==> config.mk <==
export PLATFORM = asap7
export DESIGN_NAME = johnson_sequencer
export DESIGN_NICKNAME = d
export VERILOG_FILES = /design/src/rtl/johnson_sequencer.sv
export SDC_FILE = /design/constraint.sdc
export NUM_CORES = 1
export LEC_CHECK = 0
export ABC_AREA = 1
export ABC_CLOCK_PERIOD_IN_PS = 690
export BUFFER_PORTS_ARGS = -buffer_cell BUFx2_ASAP7_75t_R
export CAP_MARGIN = 15
export CORE_UTILIZATION = 58
export CORNER = TC
export CTS_CLUSTER_DIAMETER = 10
export DETAILED_ROUTE_END_ITERATION = 6
export PLACE_DENSITY = 0.85
export RECOVER_POWER = 100
export SYNTH_ARGS = -nofsm -noshare
export SYNTH_HDL_FRONTEND = slang
export SYNTH_SLANG_ARGS = --single-unit
==> constraint.sdc <==
# times in ps, capacitances in fF
create_clock -name clk -period 690 [get_ports clk]
set_clock_uncertainty 20 [all_clocks]
set_input_delay 138 -clock clk [delete_from_list [all_inputs] [get_ports clk]]
set_output_delay 138 -clock clk [all_outputs]
set_load 10 [all_outputs]
==> src/rtl/johnson_sequencer.sv <==
// ---------------------------------------------------------------------------
// johnson_sequencer
//
// Bidirectional shift-sequence generator. At run time it can be a Johnson
// (twisted-ring, 2*WIDTH states) counter or a ring (one-hot, WIDTH states)
// counter. It also provides:
//   - a synchronous load,
//   - detection and self-correction of illegal states,
//   - a binary phase index,
//   - a terminal-count strobe.
//
// Ports
//   clk         rising-edge clock
//   rst_n       asynchronous active-low reset (count -> home, err -> 0)
//   enable      advance one step this cycle
//   dir         1 = forward (shift right), 0 = reverse (shift left)
//   mode        0 = Johnson, 1 = ring
//   load        synchronous load of load_value; overrides enable
//   load_value  value to load (an illegal value loads home and flags err)
//   count       registered sequence state
//   phase       binary position of count within the current mode's sequence
//   legal       count is a legal state for the current mode
//   tc          next advance wraps through phase 0
//   err         one-cycle registered pulse after a correcting edge
// ---------------------------------------------------------------------------
module johnson_sequencer #(
  parameter int WIDTH = 4,
  parameter int PW    = $clog2(2*WIDTH)
) (
  input  logic             clk,
  input  logic             rst_n,
  input  logic             enable,
  input  logic             dir,
  input  logic             mode,
  input  logic             load,
  input  logic [WIDTH-1:0] load_value,
  output logic [WIDTH-1:0] count,
  output logic [PW-1:0]    phase,
  output logic             legal,
  output logic             tc,
  output logic             err
);

  // Home state is legal in both modes and is phase 0 in both.
  localparam logic [WIDTH-1:0] HOME   = {1'b1, {(WIDTH-1){1'b0}}};
  localparam logic [PW-1:0]    LAST_J = PW'(2*WIDTH-1);
  localparam logic [PW-1:0]    LAST_R = PW'(WIDTH-1);

  logic [WIDTH-1:0] r_count;
  logic             r_err;
  logic             w_legal;
  logic [PW-1:0]    w_phase;
  logic [PW-1:0]    w_last;
  logic [WIDTH-1:0] w_next;
  logic             w_load_ok;

  // Number of set bits in v.
  function automatic int f_ones(input logic [WIDTH-1:0] v);
    int n;
    n = 0;
    for (int i = 0; i < WIDTH; i++) begin
      if (v[i]) n = n + 1;
    end
    return n;
  endfunction

  // Legality check.
  //   Johnson: at most one transition between adjacent bits.
  //   Ring:    exactly one bit set.
  function automatic logic f_legal(input logic [WIDTH-1:0] v, input logic m);
    int trans;
    logic ok;
    trans = 0;
    for (int i = 0; i < WIDTH-1; i++) begin
      if (v[i+1] != v[i]) trans = trans + 1;
    end
    if (m) ok = (f_ones(v) == 1);
    else   ok = (trans <= 1);
    return ok;
  endfunction

  // Phase index within the current mode's sequence; 0 for an illegal state.
  // Johnson states with MSB=1 form the fill half (ones-1). States with
  // MSB=0 form the drain half (WIDTH+zeros-1).
  function automatic logic [PW-1:0] f_phase(input logic [WIDTH-1:0] v,
                                            input logic m);
    int ones;
    int idx;
    ones = f_ones(v);
    idx  = 0;
    if (f_legal(v, m)) begin
      if (m) begin
        for (int i = 0; i < WIDTH; i++) begin
          if (v[WIDTH-1-i]) idx = i;
        end
      end else if (v[WIDTH-1]) begin
        idx = ones - 1;
      end else begin
        idx = WIDTH + (WIDTH - ones) - 1;
      end
    end
    return PW'(idx);
  endfunction

  // One step of the sequence. The bit fed back is inverted in Johnson mode
  // and passed straight through in ring mode.
  function automatic logic [WIDTH-1:0] f_next(input logic [WIDTH-1:0] v,
                                               input logic d,
                                               input logic m);
    logic [WIDTH-1:0] nv;
    if (d) nv = {(m ? v[0] : ~v[0]), v[WIDTH-1:1]};
    else   nv = {v[WIDTH-2:0], (m ? v[WIDTH-1] : ~v[WIDTH-1])};
    return nv;
  endfunction

  always_comb begin
    w_legal   = f_legal(r_count, mode);
    w_phase   = f_phase(r_count, mode);
    w_last    = mode ? LAST_R : LAST_J;
    w_next    = f_next(r_count, dir, mode);
    w_load_ok = f_legal(load_value, mode);
  end

  // State update. Priority: load, then correction, then advance, then hold.
  // An illegal count with enable=0 simply holds; it is corrected only when
  // the sequencer is next asked to move.
  always_ff @(posedge clk or negedge rst_n) begin
    if (!rst_n) begin
      r_count <= HOME;
      r_err   <= 1'b0;
    end else if (load) begin
      r_count <= w_load_ok ? load_value : HOME;
      r_err   <= ~w_load_ok;
    end else if (enable) begin
      r_count <= w_legal ? w_next : HOME;
      r_err   <= ~w_legal;
    end else begin
      r_err   <= 1'b0;
    end
  end

  assign count = r_count;
  assign err   = r_err;
  assign legal = w_legal;
  assign phase = w_phase;
  // Wrap point: last phase going forward, phase 0 going in reverse.
  assign tc    = enable & ~load & w_legal &
                 (dir ? (w_phase == w_last) : (w_phase == '0));

endmodule
# Yosys cells after proc, flatten, opt, wreduce, memory -nomap -nowiden
# Cells that the tools add are included.
dict set report op_classes {
  addsub 17
  n_lt_le_gt_ge 2
  n_eq_ne 9
  mux 44
  bitwise_logic 8
  reduce_logical 2
}
# operator n
set op_table {}
lappend op_table {{32-bit two-way mux} 18}
lappend op_table {{32-bit by 2-bit adder with 32-bit output, second input constant} 10}
lappend op_table {{32-bit by 2-bit equality test with 1-bit output, second input constant} 2}
lappend op_table {{32-bit by 2-bit <= comparator with 1-bit output, second input constant} 2}
lappend op_table {{3-bit two-way mux} 8}
lappend op_table {{4-bit two-way mux} 5}
lappend op_table {{1-bit two-way mux} 12}
lappend op_table {{3-bit by 2-bit adder with 3-bit output, second input constant} 2}
lappend op_table {{1-bit inequality test} 6}
lappend op_table {{3-bit by 2-bit subtractor with 3-bit output, second input constant} 2}
lappend op_table {{1-bit NOT} 5}
lappend op_table {{3-bit adder, first input constant} 1}
lappend op_table {{1-bit AND} 3}
lappend op_table {{3-bit equality test} 1}
lappend op_table {{3-bit zero test} 1}
lappend op_table {{3-bit subtractor, first input constant} 1}
lappend op_table {{1-bit by 1-bit adder with 2-bit output, second input constant} 1}
lappend op_table {{2-bit two-way mux} 1}
lappend op_table {{2-bit nonzero test} 1}
dict set report word_totals {
  register_bits 5
  in_bits 10
  output_inout_bits 10
  wordCells 84
}

# Depth between registers and ports, before layout
# Gate-level depths: netlist (run 1).
dict set report logic_depth {
  depth_word 17
  depth_mapped 8
  ltp_nobuf 7
}

# Worst setup path after synthesis (run 1)
# OpenSTA, ideal clock, no wires.
dict set report synth_timing {
  path_type {input -> output}
  start {input mode}
  end {output tc}
  t_arrival_ps 359.3
  slack_ps 172.7
  path_stages 7
  n_path_buf 1
  path_cell_list {BUFx2 > INVx1 > AOI21x1 > NAND2x2 > AOI21x1 > NAND3x1 > AOI21x1}
}
dict set report synth_via {
  elab_chain_cells 5
  elab_cells_between_ends 9
  classes_between {1 x eq/ne; 5 x mux; 2 x bitwise; 1 x reduce/logical}
}
# item line_no
set synth_lines {}
lappend synth_lines {{start: declaration} 34} ;# input logic mode,
lappend synth_lines {{3-bit two-way mux or 1-bit two-way mux (tied branches)} {92, 77}}
lappend synth_lines {{3-bit two-way mux *} 91} ;# if (f_legal(v, m)) begin
lappend synth_lines {{named net phase[1]} 38} ;# output logic [PW-1:0] phase,
lappend synth_lines {{3-bit equality test or 3-bit zero test (tied branches)} 148} ;# (dir ? (w_phase == w_last) : (w_phase == '0));
lappend synth_lines {{1-bit two-way mux *} 148}
lappend synth_lines {{1-bit AND *} 147} ;# assign tc = enable & ~load & w_legal &
lappend synth_lines {{end: declaration} 40} ;# output logic tc,
# The timed path passes the listed nets; every way through them passes the cells marked *.

# Worst setup path in the final report (run 1)
dict set report layout_timing {
  start {input mode}
  end {output tc}
}
dict set report layout_via {
  elab_chain_cells 5
  elab_cells_between_ends 9
  classes_between {1 x eq/ne; 5 x mux; 2 x bitwise; 1 x reduce/logical}
}
# item line_no
set layout_lines {}
lappend layout_lines {{3-bit two-way mux or 1-bit two-way mux (tied branches)} {92, 77}}
lappend layout_lines {{3-bit two-way mux} 91}
lappend layout_lines {{3-bit equality test or 3-bit zero test (tied branches)} 148}
lappend layout_lines {{1-bit two-way mux} 148}
lappend layout_lines {{1-bit AND *} 147}
# Every way passes the cells marked *; elsewhere a longest branch is shown, timed or not.

==> results of run 1 <==
cells by family after synthesis:
family | synth area share
other | 0.00391
adder cells (fa/ha/maj) | 0.0117
buffers and inverters | 0.100
AO/OA/AOI/OAI | 0.287
XOR/XNOR | 0.159
flip-flops | 0.169
AND/OR/NAND/NOR | 0.269
cells in the mapped netlist, drive strengths merged:
cell type / instances / area (sq um)
OAI21: 12 / 1.40
NOR2: 7 / 0.612
AND2: 6 / 0.525
AND3: 4 / 0.350
DFFASRHQN: 5 / 1.90
NAND2: 9 / 1.02
INV: 12 / 0.539
AOI21: 9 / 1.05
OA21: 2 / 0.204
AO21: 4 / 0.350
OR3: 1 / 0.0875
OR2: 1 / 0.0875
MAJ: 1 / 0.131
XOR2: 9 / 1.46
NAND3: 2 / 0.321
BUF: 5 / 0.583
XNOR2: 2 / 0.321
AOI221: 1 / 0.204
TIEHI: 1 / 0.0437
state kept, by name (all words and copies together) (netlist names):
register / cells
err: 1
count: 4
cells in the final DEF, fill, tap and decap left out, drive strengths merged, types with 4 or more instances in the layout:
master and instances:
BUF 23, OAI21 12, INV 12, AOI21 9, XOR2 9, NAND2 9
NOR2 7, AND2 6, DFFASRHQN 5, TIEHI 5, AO21 4, AND3 4
metal layers:
metal  vias up  GRT usage  wire, um
M1         335          -         -
M2         414      0.116        63
M3          35      0.133        98
M4          11     0.0153         9
M5           0     0.0177         9
M6           0          0         0
M7           -          0         0
metrics by stage:
stage / hold slack [ps] / instances / setup WS, ps / power [mW]
2_1_floorplan: 71.2 / 97 / 173 / 0.0611
3_3_place_gp: 87.2 / 141 / 186 / 0.0666
3_5_place_dp: 88.0 / 141 / 182 / 0.0670
4_1_cts: 75.5 / 145 / 182 / 0.0761
5_1_grt: 74.0 / 145 / 156 / 0.0774
6_report: 75.5 / 145 / 165 / 0.0746
worst max path at each step:
stage / startpoint / end / slack, ps / depth (start not counted)
2_1_floorplan: mode / tc / 173 / 7
3_3_place_gp: mode / tc / 186 / 9
3_5_place_dp: mode / tc / 182 / 9
4_1_cts: mode / tc / 182 / 9
5_1_grt: mode / tc / 156 / 8
6_report: mode / tc / 165 / 8
power by group through the flow:
stage / Clock (mW) / Sequential, mW / Combinational, mW
6_report: 0.00918 / 0.0119 / 0.0536
5_1_grt: 0.00970 / 0.0121 / 0.0557
4_1_cts: 0.00916 / 0.0119 / 0.0551
3_5_place_dp: 0 / 0.0120 / 0.0550
3_3_place_gp: 0 / 0.0120 / 0.0546
2_1_floorplan: 0 / 0.00983 / 0.0513
layout make-up:
type,instances,area (sq um),share of cell area
Multi-Input combinational cell,70,8.00,0.606
Tie cell,5,0.219,0.0166
Sequential cell,5,1.90,0.143
Inverter,12,0.539,0.0408
Timing Repair Buffer,19,1.39,0.105
Tap cell,30,0.875,0.0662
Clock buffer,4,0.292,0.0221
==> Implementation_results.wiki, run 1 <==
{| class="wikitable"
! Metric !! Value
|-
| First-pass GRT wire length || 316 um
|-
| Via count || 795
|-
| Total track usage || 0.0587
|-
| Port buffer count || 19
|-
| Accumulated negative setup slack || 0 ps
|-
| Relative contribution of the clock network to total power || 0.123
|-
| Maximum level of the CTS H-tree || 1
|-
| Hold bufs inserted after CTS || 0
|-
| Type of origin of the critical path || input port
|-
| Arrival time of data at the critical path endpoint || 367 ps
|-
| Reported max-cap violation count || 0
|-
| Worst min-delay path category || input port to asynchronous set/reset pin
|-
| Classification of the worst setup path || input port to output port
|-
| Worst EP required || 532 ps
|-
| Design area || 13.2 sq um
|-
| Portion of the post-synthesis area used by sequential elements || 0.169
|-
| Critical Path Slowest Stage Cell || BUFx2
|-
| Half-perimeter wire length after detailed placement || 158 um
|-
| Cell count of the worst reg-to-reg path || 6
|-
| Count of instances resized after the clock tree is built || 0
|-
| DIE HEIGHT || 6.39 um
|-
| Comb power frac || 0.718
|-
| Maximum number of pins on one net before global-route repair || 10
|-
| Post-CTS clock slew at the launch and capture registers of the worst setup and hold paths || 12 ps
|-
| Nets@finish || 126
|-
| Maximum fanout along the worst path || 9
|-
| Highest clock rate || 1.90 GHz
|-
| Max IR drop VDD || 0.00195 V
|-
| Power per cell area || 5650 nW/um^2
|-
| Time the worst path needs with I/O delays and setup || 525 ps
|-
| Post-CTS setup buffer count || 0
|-
| Number of distinct library cells after synthesis || 23
|-
| Syn Inst Count || 93
|-
| Via count of the first global-routing pass || 798
|-
| Crit path capture type || output port
|-
| WL final || 180 um
|-
| Critical Path Max Stage Delay || 40 ps
|-
| Synthesis Warnings || 1
|-
| Final Core Density || 0.755
|-
| Switching share of power || 0.565
|-
| Count of fill cells added during filler insertion || 104
|-
| Critical R2R Launch || count[0]
|-
| Post-DRT Antenna Nets || 0
|-
| Detailed-route DRC error count || 0
|-
| Synth Area per Inst || 0.120 sq um
|-
| Diodes inserted || 0
|-
| Psw || 0.0421 mW
|-
| Area added between synthesis and finish || 18.1%
|-
| Unrepaired setup endpoints after global routing || false
|-
| Wirelength per Cell || 1.24 um
|-
| Post-synthesis instance area || 11.2 sq um
|-
| Final hold violation count || 0
|-
| Max Buffers Root-to-Sink || 2
|-
| TritonCTS clock tree || built
|-
| Leakage power total || 9.01 nW
|-
| Cell area after placement || 13.0 sq um
|-
| Remaining max-slew budget at the tightest pin || 0.729
|-
| Portion of total power attributed to sequential cells || 0.159
|-
| Number of vias per cell after detailed routing || 5.48
|-
| Share of the clock period used by the worst path after layout || 0.761
|-
| FP Rows || 15
|-
| Initial DRT Pass Iterations || 2
|-
| Total setup violations reported at the end of the flow || 0
|-
| Die outline width || 6.39 um
|-
| Die area || 40.8 sq um
|-
| Share of post-route cells with drive strength above 1 || 0.400
|-
| Reg2reg setup slack || 366 ps
|-
| Overflow left after global routing || 0
|-
| Largest delay contributor family on the critical path || buffers and inverters
|-
| Root buffer selected by CTS || BUFx2
|-
| Effective utilization at floorplan || 0.639
|-
| Status || finished clean
|-
| I/O pin count || 20
|-
| Clock latency on the worst-skew pair || 35 ps
|-
| CTS Sinks || 5
|-
| Reg2Reg Capture Point || count[2]
|-
| Number of buffers created by CTS || 3
|-
| Ordered list of cells on the worst path || BUFx2 > INVx1 > AOI21x1 > NAND2x2 > NAND2x1 > NAND2x1 > AOI21x1 > BUFx2
|-
| Iteration-0 DRC count of the detailed router || 25
|-
| Internal || 0.0325 mW
|-
| Final number of max-transition violations || 0
|-
| Number of buffers and inverters on the critical path || 3
|-
| Total of flip-flops plus latches after synthesis || 5
|-
| Core Footprint || 17.5 sq um
|-
| Final Wtd Congestion || 0.512
|-
| Actual transition at the worst max-transition pin || 86.7 ps
|}
Note: power is estimated with default switching activity, not from simulation.
==> run 2, diff against run 1 <==
--- a/config.mk
+++ b/config.mk
@@ -6,14 +6,14 @@
 export NUM_CORES = 1
 export LEC_CHECK = 0
 export ABC_AREA = 1
-export ABC_CLOCK_PERIOD_IN_PS = 690
+export ABC_CLOCK_PERIOD_IN_PS = 460
 export BUFFER_PORTS_ARGS = -buffer_cell BUFx2_ASAP7_75t_R
 export CAP_MARGIN = 15
-export CORE_UTILIZATION = 58
+export CORE_UTILIZATION = 49
 export CORNER = TC
 export CTS_CLUSTER_DIAMETER = 10
 export DETAILED_ROUTE_END_ITERATION = 6
-export PLACE_DENSITY = 0.85
+export PLACE_DENSITY = 0.77
 export RECOVER_POWER = 100
 export SYNTH_ARGS = -nofsm -noshare
 export SYNTH_HDL_FRONTEND = slang
==> constraint.sdc (replaced) <==
# times in ps, capacitances in fF
create_clock -name clk -period 460 [get_ports clk]
set_clock_uncertainty 20 [all_clocks]
set_input_delay 92 -clock clk [delete_from_list [all_inputs] [get_ports clk]]
set_output_delay 92 -clock clk [all_outputs]
set_load 10 [all_outputs]
==> run 2 against run 1 <==
Net effect:
- clock power rose by 51%
- first-iteration DRC count shrank 20%
- sequential power is 19% higher
- routed wire length grew 0.56%
- critical path type is now register to output port
- largest cell class unchanged
==> Implementation_results.wiki, run 2 (synthesis gave the netlist of run 1 again) <==
{| class="wikitable"
! Metric !! Value
|-
| Effective utilization at floorplan || 0.519
|-
| Overflow left after global routing || 0
|-
| Number of buffers and inverters on the critical path || 2
|-
| Via count of the first global-routing pass || 847
|-
| Wirelength per Cell || 1.18 um
|-
| Reported max-cap violation count || 0
|-
| Port buffer count || 19
|-
| I/O pin count || 20
|-
| Ordered list of cells on the worst path || BUFx2 > XOR2x2 > OAI21x1 > NAND2x2 > NAND2x2 > NAND2x1 > AOI21x1 > BUFx2
|-
| Via count || 827
|-
| Count of fill cells added during filler insertion || 141
|-
| Final Wtd Congestion || 0.494
|-
| Share of post-route cells with drive strength above 1 || 0.429
|-
| Most frequent cells in the layout || 27 x BUFx2, 12 x OAI21x1, 11 x INVx1
|-
| Total setup violations reported at the end of the flow || 0
|-
| CTS Sinks || 5
|-
| Area added between synthesis and finish || 22.3%
|-
| Initial DRT Pass Iterations || 2
|-
| Largest delay contributor family on the critical path || simple AND/OR/NAND/NOR gates
|-
| Post-CTS clock slew at the launch and capture registers of the worst setup and hold paths || 12 ps
|-
| Clock latency on the worst-skew pair || 35 ps
|-
| Arrival time of data at the critical path endpoint || 315 ps
|-
| Unrepaired setup endpoints after global routing || false
|-
| Number of vias per cell after detailed routing || 5.41
|-
| Critical Path Max Stage Delay || 61 ps
|-
| Crit path capture type || output port
|-
| Worst min-delay path category || input port to asynchronous set/reset pin
|-
| Diodes inserted || 0
|-
| Die area || 45.9 sq um
|-
| Half-perimeter wire length after detailed placement || 167 um
|-
| Power per cell area || 8370 nW/um^2
|-
| Core Footprint || 21.6 sq um
|-
| Storage element area || 1.90 sq um
|-
| Number of buffers created by CTS || 3
|-
| Max IR drop VDD || 0.00244 V
|-
| Final hold violation count || 0
|-
| Combined area of the multi-input logic cells || 8.06 sq um
|-
| DIE HEIGHT || 6.78 um
|-
| TritonCTS clock tree || built
|-
| Final number of max-transition violations || 0
|-
| Hold bufs inserted after CTS || 0
|-
| Actual transition at the worst max-transition pin || 55.3 ps
|-
| Worst EP required || 348 ps
|-
| Accumulated negative setup slack || 0 ps
|-
| Die outline width || 6.78 um
|-
| Detailed-route DRC error count || 0
|-
| Type of origin of the critical path || register
|-
| Count of instances resized after the clock tree is built || 0
|-
| FP Rows || 17
|-
| Critical Path Slowest Stage Cell || DFFASRHQNx1
|-
| Time the worst path needs with I/O delays and setup || 427 ps
|-
| Post-Route Hold Slack || 28.6 ps
|-
| Maximum level of the CTS H-tree || 1
|-
| Nets@finish || 130
|-
| Total track usage || 0.0575
|-
| Maximum fanout along the worst path || 7
|-
| Max Buffers Root-to-Sink || 2
|-
| Number of flip-flops in the largest register || 4
|-
| Most frequent standard cell in the layout excluding fill and tap cells || BUFx2
|-
| Root buffer selected by CTS || BUFx2
|-
| Highest clock rate || 2.34 GHz
|-
| Iteration-0 DRC count of the detailed router || 20
|-
| Post-CTS setup buffer count || 0
|-
| Remaining max-slew budget at the tightest pin || 0.827
|-
| WL final || 181 um
|-
| Share of the clock period used by the worst path after layout || 0.929
|-
| Classification of the worst setup path || register to output port
|-
| Maximum number of pins on one net before global-route repair || 10
|-
| Leakage power total || 9.43 nW
|-
| Beginning of the critical path || count[1]
|-
| Final Core Density || 0.634
|-
| Status || finished clean
|-
| First-pass GRT wire length || 325 um
|-
| Critical R2R Launch || count[1]
|-
| Post-DRT Antenna Nets || 0
|}
## run 2: cell count changes in the layout (fill, tap and decap cells not counted)
cell     before  now
BUFx2        23   27
NAND2x1       7    6
NAND2x2       2    3
## run 2: worst register-to-register path, stage delays in order (launching register included)
cell and delay (ps):
DFFASRHQNx1 61, BUFx2 35, XOR2x2 40, OAI21x1 15
NAND2x2 21, NAND2x2 20, INVx2 12, NAND2x1 14
NAND3x1 18
## run 2: stage by stage
stage | instances | power [mW] | area [sq um] | worst slack, ps
floorplan | 97 | 0.0917 | 11.4 | 6.42
CTS | 153 | 0.117 | 13.8 | 38.4
global placement | 149 | 0.102 | 13.5 | 49.0
global route | 153 | 0.119 | 13.7 | 20.6
detailed placement | 149 | 0.103 | 13.5 | 42.8
finish | 153 | 0.114 | 13.7 | 32.5
## run 2: metal layers
metal / up-vias / track usage / wire [um]
M1: 343 / - / -
M2: 426 / 0.0948 / 52
M3: 45 / 0.130 / 100
M4: 13 / 0.0231 / 16
M5: 0 / 0.0305 / 11
M6: 0 / 0 / 0
M7: - / 0 / 0
## run 2: report_power, final
part,switching (mW),leakage [nW],internal (mW)
Combinational,0.0576,8.32,0.0288
Clock,0.00519,0.273,0.00869
Sequential,0.00124,0.831,0.0130
Total,0.0640,9.43,0.0504
## run 2: worst paths after layout
| kind | endpoint | slack, ps | cells after the start |
|---|---|---|---|
| setup / recovery | tc | 33 | 8 |
| hold / removal | count[0] | 29 | 1 |
| setup reg to reg | count[3] | 185 | 8 |
| hold reg to reg | count[1] | 87 | 3 |
| max in group asynchronous | count[3] | 367 | 1 |
| min in group clk | count[3] | 70 | 3 |
## run 2: layout make-up
cell class                      instances  area share
Tap cell                               34      0.0725
Tie cell                                5      0.0160
Inverter                               12      0.0394
Timing Repair Buffer                   23       0.123
Sequential cell                         5       0.139
Multi-Input combinational cell         70       0.590
Clock buffer                            4      0.0213
==> run 3, diff against run 2 <==
--- a/config.mk
+++ b/config.mk
@@ -13,6 +13,7 @@
 export CORNER = TC
 export CTS_CLUSTER_DIAMETER = 10
 export DETAILED_ROUTE_END_ITERATION = 6
+export GPL_TIMING_DRIVEN = 0
 export PLACE_DENSITY = 0.77
 export RECOVER_POWER = 100
 export SYNTH_ARGS = -nofsm -noshare
==> run 3 against run 2 <==
Net effect:
- sequential share of layout area rose by 0.074 points
- worst setup slack worse by 19 ps
- sequential power hardly changed
- non-clock buffer count shrank 1
- fmax down 4.2%
- critical path type unchanged
- clock power about the same
- cell area decreased by 0.53%
- first-iteration DRC count down 25%
- core utilization is 0.34 points lower
- clock-buffer cell count is the same
==> Implementation_results.wiki, run 3 (synthesis gave the netlist of run 1 again) <==
{| class="wikitable"
! Metric !! Value
|-
| Worst slack at placement || 42.5 ps
|-
| Post-DRT Antenna Nets || 0
|-
| Most Frequent Cell on Critical Path || NAND2x2
|-
| Final hold violation count || 0
|-
| Number of buffers and inverters on the critical path || 1
|-
| Iteration-0 DRC count of the detailed router || 15
|-
| Crit path capture type || output port
|-
| I/O pin count || 20
|-
| Half-perimeter wire length after detailed placement || 166 um
|-
| Highest clock rate || 2.24 GHz
|-
| Clock latency on the worst-skew pair || 36 ps
|-
| WL final || 185 um
|-
| Final Power || 0.114 mW
|-
| Total track usage || 0.0563
|-
| Share of post-route cells with drive strength above 1 || 0.424
|-
| Unrepaired setup endpoints after global routing || false
|-
| Post-CTS clock slew at the launch and capture registers of the worst setup and hold paths || 12 ps
|-
| Status || finished clean
|-
| Effective utilization at floorplan || 0.519
|-
| Die area || 45.9 sq um
|-
| First-pass GRT wire length || 326 um
|-
| Actual transition at the worst max-transition pin || 63.0 ps
|-
| Root buffer selected by CTS || BUFx2
|-
| Maximum fanout along the worst path || 6
|-
| Via count of the first global-routing pass || 808
|-
| Reg2reg setup slack || 160 ps
|-
| Least setup slack across all paths after layout || 14.0 ps
|-
| Classification of the worst setup path || register to output port
|-
| Ordered list of cells on the worst path || XOR2x2 > XOR2x1 > NAND2x2 > NAND2x2 > NAND2x1 > AOI21x1 > BUFx2
|-
| Share of the clock period used by the worst path after layout || 0.969
|-
| Maximum level of the CTS H-tree || 1
|-
| Critical R2R Launch || count[3]
|-
| Power per cell area || 8400 nW/um^2
|-
| Final number of max-transition violations || 0
|-
| TritonCTS clock tree || built
|-
| Worst EP required || 348 ps
|-
| Max Buffers Root-to-Sink || 2
|-
| Critical Path Max Stage Delay || 81 ps
|-
| Diodes inserted || 0
|-
| Most frequent cells in the layout || 26 x BUFx2, 12 x OAI21x1, 11 x INVx1
|-
| Worst min-delay path category || input port to asynchronous set/reset pin
|-
| Reg2Reg Capture Point || count[1]
|-
| Remaining max-slew budget at the tightest pin || 0.803
|-
| Maximum number of pins on one net before global-route repair || 10
|-
| Type of origin of the critical path || register
|-
| CTS Sinks || 5
|-
| Initial DRT Pass Iterations || 2
|-
| Reported max-cap violation count || 0
|-
| Port buffer count || 17
|-
| Final Wtd Congestion || 0.494
|-
| Core Footprint || 21.6 sq um
|-
| Cell count of the worst reg-to-reg path || 6
|-
| Number of vias per cell after detailed routing || 5.50
|-
| Most frequent standard cell in the layout excluding fill and tap cells || BUFx2
|-
| Hold bufs inserted after CTS || 0
|-
| FP Rows || 17
|-
| Leakage power total || 9.35 nW
|-
| Nets@finish || 129
|-
| Accumulated negative setup slack || 0 ps
|-
| Overflow left after global routing || 0
|-
| Critical Path Slowest Stage Cell || DFFASRHQNx1
|-
| Beginning of the critical path || count[3]
|-
| Count of instances resized after the clock tree is built || 0
|-
| Die outline width || 6.78 um
|-
| Time the worst path needs with I/O delays and setup || 446 ps
|-
| Largest delay contributor family on the critical path || XOR/XNOR gates
|-
| Post-CTS setup buffer count || 0
|-
| Number of flip-flops in the largest register || 4
|-
| Count of fill cells added during filler insertion || 142
|-
| Area added between synthesis and finish || 21.6%
|-
| Max IR drop VDD || 0.00260 V
|-
| Number of buffers created by CTS || 3
|-
| Wirelength per Cell || 1.22 um
|-
| Via count || 836
|-
| Arrival time of data at the critical path endpoint || 334 ps
|-
| Total setup violations reported at the end of the flow || 0
|-
| DIE HEIGHT || 6.78 um
|-
| Detailed-route DRC error count || 0
|}
## run 3: metal layers
layer  routed length [um]  GRT usage  share of wire
M7                      0          0              0
M6                      0          0              0
M5                      9     0.0187          0.049
M4                     14     0.0308          0.076
M3                     97      0.117           0.52
M2                     63      0.108           0.34
## run 3: final cells by class
cell class | count | area [sq um] | share of cell area
plain buffers | 5 | 0.365 | 0.0268
clock buffers | 4 | 0.292 | 0.0214
multi-input cells | 70 | 8.06 | 0.593
well taps | 34 | 0.991 | 0.0729
tie cells | 5 | 0.219 | 0.0161
flip-flops and latches | 5 | 1.90 | 0.139
inverters | 12 | 0.539 | 0.0397
repair buffers | 17 | 1.24 | 0.0911
## run 3: worst max path at each step
| stage | endpoint | slack (ps) | cells past startpoint |
|---|---|---|---|
| 2_1_floorplan | tc | 6 | 6 |
| 3_3_place_gp | tc | 44 | 9 |
| 3_5_place_dp | tc | 43 | 9 |
| 4_1_cts | tc | 16 | 8 |
| 5_1_grt | tc | 2 | 8 |
| 6_report | tc | 14 | 7 |
## run 3: stage by stage
stage	instance area [sq um]	util	std cells	hold slack, ps
5_1_grt	13.6	0.631	152	28.1
4_1_cts	13.9	0.644	152	28.5
3_5_place_dp	13.6	0.630	148	68.5
6_report	13.6	0.631	152	28.9
2_1_floorplan	11.4	-	97	45.3
3_3_place_gp	13.6	0.630	148	68.0
## run 3: power breakdown
part | switching, mW | internal (mW) | total (mW)
combinational | 0.0576 | 0.0284 | 0.0860
sequential | 0.00143 | 0.0130 | 0.0144
clock | 0.00525 | 0.00869 | 0.0139
total | 0.0643 | 0.0500 | 0.114
